**src/rtl/button_conditioner.sv**
```systemverilog
// Button front end: synchronises each raw active-high pad, debounces it and drives
// registered active-low levels plus one-cycle press/release pulses per channel.
module button_conditioner #(
    parameter int unsigned NUM_KEYS       = 4,
    parameter int unsigned SYNC_STAGES    = 2,
    parameter int unsigned DEBOUNCE_BITS  = 16,
    parameter int unsigned DEBOUNCE_COUNT = 50000
) (
    input  logic                clk,
    input  logic                reset,
    input  logic [NUM_KEYS-1:0] keys_raw,
    output logic [NUM_KEYS-1:0] keys_n,
    output logic [NUM_KEYS-1:0] press_pulse,
    output logic [NUM_KEYS-1:0] release_pulse
);

    localparam logic [DEBOUNCE_BITS-1:0] CNT_LAST = DEBOUNCE_BITS'(DEBOUNCE_COUNT - 1);

    typedef enum logic [1:0] {
        RELEASED     = 2'd0,
        PRESS_PEND   = 2'd1,
        PRESSED      = 2'd2,
        RELEASE_PEND = 2'd3
    } state_t;

    logic [NUM_KEYS-1:0]      sync_q [SYNC_STAGES];
    logic [NUM_KEYS-1:0]      s;
    state_t                   state_q [NUM_KEYS];
    state_t                   state_d [NUM_KEYS];
    logic [DEBOUNCE_BITS-1:0] cnt_q   [NUM_KEYS];
    logic [DEBOUNCE_BITS-1:0] cnt_d   [NUM_KEYS];
    logic [NUM_KEYS-1:0]      keys_n_c;
    logic [NUM_KEYS-1:0]      press_c;
    logic [NUM_KEYS-1:0]      release_c;

    // Synchroniser chain; only the first stage ever sees keys_raw.
    always_ff @(posedge clk or posedge reset) begin
        if (reset) begin
            for (int unsigned k = 0; k < SYNC_STAGES; k++) begin
                sync_q[k] <= '0;
            end
        end else begin
            sync_q[0] <= keys_raw;
            for (int unsigned k = 1; k < SYNC_STAGES; k++) begin
                sync_q[k] <= sync_q[k-1];
            end
        end
    end

    assign s = sync_q[SYNC_STAGES-1];

    // State register, counters and registered outputs.
    always_ff @(posedge clk or posedge reset) begin
        if (reset) begin
            for (int unsigned i = 0; i < NUM_KEYS; i++) begin
                state_q[i] <= RELEASED;
                cnt_q[i]   <= '0;
            end
            keys_n        <= '1;
            press_pulse   <= '0;
            release_pulse <= '0;
        end else begin
            for (int unsigned i = 0; i < NUM_KEYS; i++) begin
                state_q[i] <= state_d[i];
                cnt_q[i]   <= cnt_d[i];
            end
            keys_n        <= keys_n_c;
            press_pulse   <= press_c;
            release_pulse <= release_c;
        end
    end

    // Next-state: a pending state commits only after an unbroken run of the new level.
    always_comb begin
        for (int unsigned i = 0; i < NUM_KEYS; i++) begin
            state_d[i] = state_q[i];
            cnt_d[i]   = cnt_q[i];
            unique case (state_q[i])
                RELEASED: begin
                    if (s[i]) begin
                        state_d[i] = PRESS_PEND;
                        cnt_d[i]   = '0;
                    end
                end
                PRESS_PEND: begin
                    if (!s[i]) begin
                        state_d[i] = RELEASED;
                    end else if (cnt_q[i] == CNT_LAST) begin
                        state_d[i] = PRESSED;
                    end else begin
                        cnt_d[i] = cnt_q[i] + DEBOUNCE_BITS'(1);
                    end
                end
                PRESSED: begin
                    if (!s[i]) begin
                        state_d[i] = RELEASE_PEND;
                        cnt_d[i]   = '0;
                    end
                end
                RELEASE_PEND: begin
                    if (s[i]) begin
                        state_d[i] = PRESSED;
                    end else if (cnt_q[i] == CNT_LAST) begin
                        state_d[i] = RELEASED;
                    end else begin
                        cnt_d[i] = cnt_q[i] + DEBOUNCE_BITS'(1);
                    end
                end
                default: begin
                    state_d[i] = RELEASED;
                    cnt_d[i]   = '0;
                end
            endcase
        end
    end

    // Output decode: level follows the committed side, pulses mark commit transitions.
    always_comb begin
        keys_n_c  = '1;
        press_c   = '0;
        release_c = '0;
        for (int unsigned i = 0; i < NUM_KEYS; i++) begin
            keys_n_c[i]  = !(state_d[i] == PRESSED || state_d[i] == RELEASE_PEND);
            press_c[i]   = (state_q[i] == PRESS_PEND)   && (state_d[i] == PRESSED);
            release_c[i] = (state_q[i] == RELEASE_PEND) && (state_d[i] == RELEASED);
        end
    end

endmodule

```
**config.mk**
```make
export PLATFORM = asap7
export DESIGN_NAME = button_conditioner
export DESIGN_NICKNAME = d
export VERILOG_FILES = /design/src/rtl/button_conditioner.sv
export SDC_FILE = /design/constraint.sdc
export NUM_CORES = 1
export LEC_CHECK = 0
export ABC_AREA = 1
export BUFFER_PORTS_ARGS = -buffer_cell BUFx4_ASAP7_75t_R
export CAP_MARGIN = 10
export CORE_AREA = 1 1 16.1 16.3
export CORNER = BC
export DETAILED_ROUTE_END_ITERATION = 8
export DIE_AREA = 0 0 17.1 17.3
export SYNTH_ARGS = -nofsm -noshare
export SYNTH_HDL_FRONTEND = slang
export SYNTH_SLANG_ARGS = --single-unit
export TNS_END_PERCENT = 100
```
**constraint.sdc**
```tcl
# times in ps, capacitances in fF
create_clock -name clk -period 320 [get_ports clk]
set_input_delay 64 -clock clk [delete_from_list [all_inputs] [get_ports clk]]
set_output_delay 64 -clock clk [all_outputs]
set_load 0.5 [all_outputs]
```
* Word-level counts from Yosys, hierarchy flattened *
Index checks and enable logic that the tools add are counted.

storage, ports and cells
  register bits after elaboration = 92
  word-level logic and storage cells = 137

operators by class
  add/sub/neg operators = 4
  eq/ne operators = 40
  multiplexer cells = 52
  reduce and logical (&&, ||, !) cells = 28

operators by type and width
  kind                                                                   count
  16-bit 2-to-1 mux                                                      20
  16-bit case mux with 4 select lines                                    4
  16-bit by 1-bit adder with 16-bit output, second input constant        4
  16-bit equality test, second input constant                            4
  2-bit 2-to-1 mux                                                       24
  2-bit equality test, second input constant                             16
  2-bit inequality test, second input constant                           16
  2-bit case mux with 4 select lines                                     4
  2-bit zero test                                                        8
  4-bit AND reduction                                                    4
  2-bit by 1-bit equality test with 1-bit output, second input constant  4
  1-bit logical AND                                                      8
  1-bit zero test                                                        4
  1-bit logical OR                                                       4

* Depth between registers and ports, before layout *
Gate-level depths: netlist of the first run.

  depth in word-level cells = 7
  mapped depth = 9
  gate-level depth less buffers = 9

* Worst setup path after synthesis of the first run *
No wires, ideal clock.

  kind = register -> register
  from = reg cnt_q[48] (netlist bit)
  to = reg cnt_q[62] (netlist bit)
  setup time = 14.9 ps
  arrival time = 179.6 ps
  data required time = 305.1 ps
  slack = 125.6 ps
  stages on the path, launching flop included = 9
  period minus slack after synthesis = 194.4 ps
  cell sequence = DFFASRHQNx1 > NOR2x1 > NAND2x2 > INVx3 > NAND2x1 > OAI21x1 > NOR2x1 > NOR2x1 > NOR2x1

between the ends
  longest elaborated chain between the ends = 4

RTL lines
  what                                                                                     RTL line  source
  start: declaration                                                                       30        logic [DEBOUNCE_BITS-1:0] cnt_q [NUM_KEYS];
  start signal: indexed assignment                                                         65        cnt_q[i] <= cnt_d[i];
  16-bit by 1-bit adder with 16-bit output / 16-bit equality test (equally long branches)  n/a
  16-bit 2-to-1 mux *                                                                      88, 103
  16-bit 2-to-1 mux (on tied branches)                                                     101, 86
  16-bit case mux with 4 select lines *                                                    78        unique case (state_q[i])

Mark *: on every way between the ends. The rest lies on a longest branch, timed or not. The select of a mux whose other input is x is not followed.
A chain may end at the register's enable or synchronous reset.

* Final worst setup path of the first run *
  from = reg cnt_q[22] (netlist bit)
  to = reg cnt_q[16] (netlist bit)

between the ends
  longest elaborated chain between the ends = 4

RTL lines
  what                                   RTL line
  16-bit equality test *                 88, 103
  16-bit 2-to-1 mux *                    n/a
  16-bit 2-to-1 mux (on tied branches)   n/a
  16-bit case mux with 4 select lines *  n/a

Marks and branches as above.

==> results of run 1 <==
worst max-delay path, cell delays in order (launching register included):
cell and delay, ps:
DFFASRHQNx1 52, INVx1 27, NAND2x1 9, OR4x1 30, OAI21x1 53, BUFx6f 31, NAND2x1 11, OAI21x1 7
power groups by stage:
stage / combinational [W] / clock, W / sequential, W
2_1_floorplan: 0.0000994 / 0 / 0.000306
6_report: 0.000109 / 0.000257 / 0.000299
5_1_grt: 0.000115 / 0.000275 / 0.000300
3_5_place_dp: 0.000109 / 0 / 0.000308
4_1_cts: 0.000109 / 0.000266 / 0.000299
3_3_place_gp: 0.000108 / 0 / 0.000307
per-stage QoR:
step / instance area [um^2] / power, W / instances / worst slack (ps)
global placement: 95.66 / 0.0004148 / 851 / 90.32
detailed placement: 95.66 / 0.0004165 / 851 / 86.48
CTS: 97.29 / 0.0006734 / 867 / 85.20
global route: 97.29 / 0.0006903 / 867 / 75.77
floorplan: 91.71 / 0.0004059 / 732 / 11.67
finish: 97.29 / 0.0006644 / 867 / 82.57
logic make-up (layout without fill, tap and decap cells):
family          Yosys count  in the layout  synth area share [%]
other cells               1             92               0.04986
simple gates            266            266                 29.95
buf+inv                 120            143                 7.645
compound gates          134            134                 17.48
flops                    92             92                 39.75
xor+xnor                 28             28                 5.119
Yosys cell counts (all sizes together):
library cell  count
AND5              1
OAI22             9
OAI21            73
AND4              3
XNOR2             7
NAND3            17
AND2             19
AOI22             1
NAND2            98
OR2               2
NOR2             93
XOR2             21
AND3             18
DFFASRHQN        92
NOR3             13
AO21             15
INV             100
BUF              20
OA21             10
AOI21            26
OR4               2
TIEHI             1
final timing paths:
check	from	to	slack [ps]	depth (start not counted)
max reg2reg	cnt_q[22]	cnt_q[16]	83	7
max	cnt_q[22]	cnt_q[16]	83	7
min reg2reg	sync_q[6]	s[2]	30	1
max in group asynchronous	reset	keys_n[1]	197	3
min in group asynchronous	reset	press_pulse[3]	35	2
min	keys_raw[3]	sync_q[7]	15	1
final cells by class:
cell class,instances,area (um^2)
Fill cell,1137,130.5
Clock inverter,6,0.5395
Tap cell,112,3.266
Tie cell,92,4.024
Timing Repair Buffer,27,2.843
Multi-Input combinational cell,428,46.10
Clock buffer,10,1.094
Sequential cell,92,34.88
Inverter,100,4.549
per-layer routing:
layer	part of all wire [%]	wire [um]	vias up
M3	51	704	169
M1	-	-	2136
M4	5.4	74	19
M7	0	0	-
M5	1.1	15	0
M6	0	0	0
M2	42	576	3023
state kept, by name, summed over array words and instances, names as in the netlist:
signal         cells
keys_n             4
s                  4
cnt_q             64
release_pulse      4
state_q            8
press_pulse        4
sync_q             4
==> metrics.txt, run 1 <==
clock network fraction of design power=between 30% and 40%; worst min-delay path category=in -> reg; crit start category=flip-flop; Setup CP Type=reg -> reg; DR WL/cell=1.580 um; Comb pwr share=between 10% and 20%; Syn Area/Cell=0.1369 um^2; final setup TNS=0 ps; CP Data Required Time=356 ps; Switch Pwr=between 0.0002 and 0.0003 W; Post-CTS Setup Bufs=0; HPWL reported at the end of detailed placement=1.010 mm; CTS Root Cell=BUFx4; vias in the first global route=5114; Min Hold Slack=approximately 15 ps; Fmax=4212 MHz; DRT iter0 DRCs=59; final WL=1.370 mm; Clock Skew=3.592 ps; Netlist cell types=32; grt M3 use=approximately 12%; Starting Density=38.51%; largest net degree at the start of global routing=34; post-synth top area cell=DFFASRHQNx1; Yosys reg bits=92; commonest non-fill, non-tap cell in the layout=INVx1; DRC=0; die height=17.30 um; GRT overflow=0; worst vdd ir=0.002414 V; global-route wire length before repair=2.360 mm; Syn Inst Count=641; vias=5347; final worst-path cycle share=74.20%; Fin. Hold Viols=0; core area=roughly 230 um^2; Final nets=between 700 and 800; Pleak=45.69 nW; all-layer global routing usage=approximately 5.9%; Die W=17.10 um; clk sinks=92; Crit path arrival time=~270 ps; Slew @ Worst Pin=143.5 ps; warnings from Yosys=1; via/cell ratio=6.167; P&R area growth vs syn=10.90%; Final Max Tran Viols=0; number of diodes=0; Max Cap Viol=0; Clock Path Buffers=2; Int Pwr=0.0004137 W; total power divided by cell area=between 6000 and 7000 nW/um^2; outcome=finished, final reports clean; RSZ-0062 raised after global routing=no; register area share after synthesis=39.75%; most frequent cells in the layout=INVx1 (94), DFFASRHQNx1 (92), TIEHIx1 (92); Tmin final=237.4 ps; GR Layer Usage M2=~14%; Clock transition at path regs=about 23 ps; Die ar.=295.8 um^2; Sw Ratio=a little under two fifths; H-tree Lvls=3; Routed Antenna Nets=0; total CTS buffers=9; Port Buffer Count=17; 1st-pass router iterations=2; Post-CTS Hold Buffers=0; routability cong.=0.5494; Worst Path Max Fanout=12; share of post-route cells with drive strength above 1=between 15 and 20%; cell area after synthesis=between 80 and 90 um^2; Final Util=a little over two fifths; Seq pwr share=44.9%; GRT Max-Usage Layer=M2; top cell type's share of synthesized area=39.75%; M4 usage=1.823%; CTS tree=built; Rows=56; # setup viols final=0; Slew headroom=a little under three fifths; element type at the critical path end=flip-flop; top cells by area, synth=DFFASRHQNx1 (40%), OAI21x1 (9.7%), NAND2x1 (9.0%), NOR2x1 (8.9%), INVx1 (4.7%); Ports=18; Worst-Skew Late Latency=between 50 and 60 ps; Resized cells post-CTS=0
Note: power is estimated with default switching activity, not from simulation.
==> run 2, diff against run 1 <==
--- a/config.mk
+++ b/config.mk
@@ -5,13 +5,13 @@
 export SDC_FILE = /design/constraint.sdc
 export NUM_CORES = 1
 export LEC_CHECK = 0
-export ABC_AREA = 1
+export ABC_AREA = 0
 export BUFFER_PORTS_ARGS = -buffer_cell BUFx4_ASAP7_75t_R
 export CAP_MARGIN = 10
-export CORE_AREA = 1 1 16.1 16.3
+export CORE_AREA = 1 1 14.7 14.9
 export CORNER = BC
 export DETAILED_ROUTE_END_ITERATION = 8
-export DIE_AREA = 0 0 17.1 17.3
+export DIE_AREA = 0 0 15.7 15.9
 export SYNTH_ARGS = -nofsm -noshare
 export SYNTH_HDL_FRONTEND = slang
 export SYNTH_SLANG_ARGS = --single-unit
==> constraint.sdc (replaced) <==
# times in ps, capacitances in fF
create_clock -name clk -period 245 [get_ports clk]
set_input_delay 49 -clock clk [delete_from_list [all_inputs] [get_ports clk]]
set_output_delay 49 -clock clk [all_outputs]
set_load 0.5 [all_outputs]
==> metrics.txt, run 2 <==
Clock Skew=about 4.2 ps; Post-synth top flop=DFFASRHQNx1; Sw Ratio=37.76%; Tmin final=228.4 ps; setup slack, reg-to-reg=17 ps; Die W=15.70 um; # setup viols final=0; routability cong.=0.5509; max reg flops=64; Crit path arrival time=between 200 and 300 ps; sequential cell area=34.88 um^2; via/cell ratio=6.637; DRC=0; largest net degree at the start of global routing=33; P&R area growth vs syn=16.72%; CTS tree=built; total CTS buffers=9; CP Cell Sequence=OR4x2 > OR5x2 > OR5x1 > XOR2x2 > AND2x4; RSZ-0062 raised after global routing=no; hold path endpoint=sync_q[7]; Comb pwr share=20.0%; total power divided by cell area=approximately 11000 nW/um^2; Fin. Hold Viols=0; post-synth top area cell=DFFASRHQNx1; top cells by area, synth=DFFASRHQNx1 (49%), INVx1 (4.4%), OR3x1 (3.9%), NAND2x1 (3.6%), OAI22x1 (3.1%); CP bufs+invs=0; share of post-route cells with drive strength above 1=around 22%; Ports=18; Die ar.=about 250 um^2; area of the multi-input gates=31.73 um^2; CP Data Required Time=284 ps; top cell type's share of synthesized area=between 40 and 50%; Slew @ Worst Pin=between 100 and 150 ps; count leader, synth=DFFASRHQNx1; all-layer global routing usage=6.084%; Fmax=~4400 MHz; number of diodes=0; Clock Path Buffers=2; Yosys reg bits=92; outcome=finished, final reports clean; H-tree Lvls=3; Slowest cell on crit path=DFFASRHQNx1; HPWL reported at the end of detailed placement=around 870 um; CTS Root Cell=BUFx4; final setup TNS=0 ps; register area share after synthesis=48.91%; CP delay by family, top=simple AND/OR/NAND/NOR gates; GRT overflow=0; Rows=51; reg-to-reg startpoint=cnt_q[19]; global-route wire length before repair=2.013 mm; Max Cap Viol=0; final WL=roughly 1.2 mm; Clock transition at path regs=between 20 and 25 ps; Syn Inst Count=487; Slew headroom=66.76%; Largest Register=cnt_q; Int Pwr=~0.00058 W; Port Buffer Count=17; ys async rst share=100.0%; max incr delay on CP=53 ps; vias in the first global route=~4.5k; 1st-pass router iterations=4; final worst-path cycle share=93.24%; DR WL/cell=about 1.6 um; vias=4805; Final nets=623; Top Registers=cnt_q x64, state_q x8; Routed Antenna Nets=0; Final Max Tran Viols=0; Starting Density=37.91%; Synth top cells by count=DFFASRHQNx1 (92), INVx1 (72), OR3x1 (32); worst vdd ir=0.003688 V; Post-CTS Setup Bufs=0; Syn Area/Cell=approximately 0.15 um^2; worst min-delay path category=in -> reg; R2R cell count=5; Seq pwr share=44.6%; Min Hold Slack=11.60 ps; Pleak=between 30 and 40 nW; Switch Pwr=0.0003502 W; clock network fraction of design power=35.4%; Netlist cell types=37; crit start category=flip-flop; DRT iter0 DRCs=94; hold path startpoint=keys_raw[3]; die height=15.90 um; most frequent cells in the layout=DFFASRHQNx1 (92), TIEHIx1 (92), INVx1 (71); cell area after synthesis=between 70 and 80 um^2; Worst-Skew Late Latency=51 ps; warnings from Yosys=1; Worst Path Max Fanout=7; core area=188.1 um^2; clk sinks=92; Hold Crit Depth=2; element type at the critical path end=flip-flop; Setup CP Type=reg -> reg; fillers=~940; reg2reg end=cnt_q[31]
-- run 2: per-stage QoR --
stage                     total power (W)  instance area [um^2]  utilization, %  setup slack, ps  instances
after detailed placement        0.0006088                 80.92           43.01            19.46        704
final                           0.0009274                 83.24           44.25            16.57        724
after global routing            0.0009655                 83.24           44.25            9.151        724
after global placement          0.0006054                 80.92           43.01            21.07        704
after floorplan                 0.0005639                 75.31               -            8.243        578
after CTS                       0.0009348                 83.24           44.25            16.90        724
-- run 2: worst max-delay path by stage --
| stage | from | cells past startpoint | to |
|---|---|---|---|
| 2_1_floorplan | cnt_q[16] | 5 | cnt_q[31] |
| 3_3_place_gp | cnt_q[19] | 5 | cnt_q[31] |
| 3_5_place_dp | cnt_q[19] | 5 | cnt_q[31] |
| 4_1_cts | cnt_q[33] | 5 | cnt_q[47] |
| 5_1_grt | cnt_q[33] | 5 | cnt_q[47] |
| 6_report | cnt_q[19] | 5 | cnt_q[31] |
-- run 2: routing by layer --
layer	GRT usage [%]	vias up	wire length, um
M3	12.58	178	618
M1	-	1858	-
M7	0	-	0
M6	0	0	0
M5	1.450	0	18
M4	2.060	18	74
M2	13.55	2751	474
-- run 2: power by group through the flow --
stage,Sequential [W],Combinational (W),Clock (W)
floorplan,0.000438,0.000125,0
global placement,0.000424,0.000181,0
detailed placement,0.000425,0.000184,0
CTS,0.000413,0.000186,0.000336
global route,0.000416,0.000196,0.000354
finish,0.000413,0.000186,0.000328
-- run 2: what timing repair did --
| item | 4_1_cts | 5_1_grt |
|---|---|---|
| resized for setup | 0 | 0 |
| hold buffers | 4 | 0 |
| endpoints found under the hold margin | 4 | 0 |
-- run 2: cell families (layout without fill, tap and decap cells) --
family | count (synthesis) | in the layout | share of synthesized area [%]
and+or+nand+nor | 196 | 196 | 26.46
AOI/OAI and AO/OA | 92 | 92 | 14.88
DFF | 92 | 92 | 48.91
buffers and inverters | 92 | 136 | 6.543
xor gates and xnor gates | 14 | 14 | 3.149
other | 1 | 92 | 0.06134
-- run 2: area by class of cell --
| cell class | count | share of cell area [%] |
|---|---|---|
| sequential | 92 | 41.90 |
| multi-input combinational | 302 | 38.12 |
| timing repair buffer | 48 | 5.342 |
| tie | 92 | 4.834 |
| inverter | 72 | 3.801 |
| tap | 102 | 3.573 |
| clock inverter | 7 | 1.331 |
| clock buffer | 9 | 1.104 |
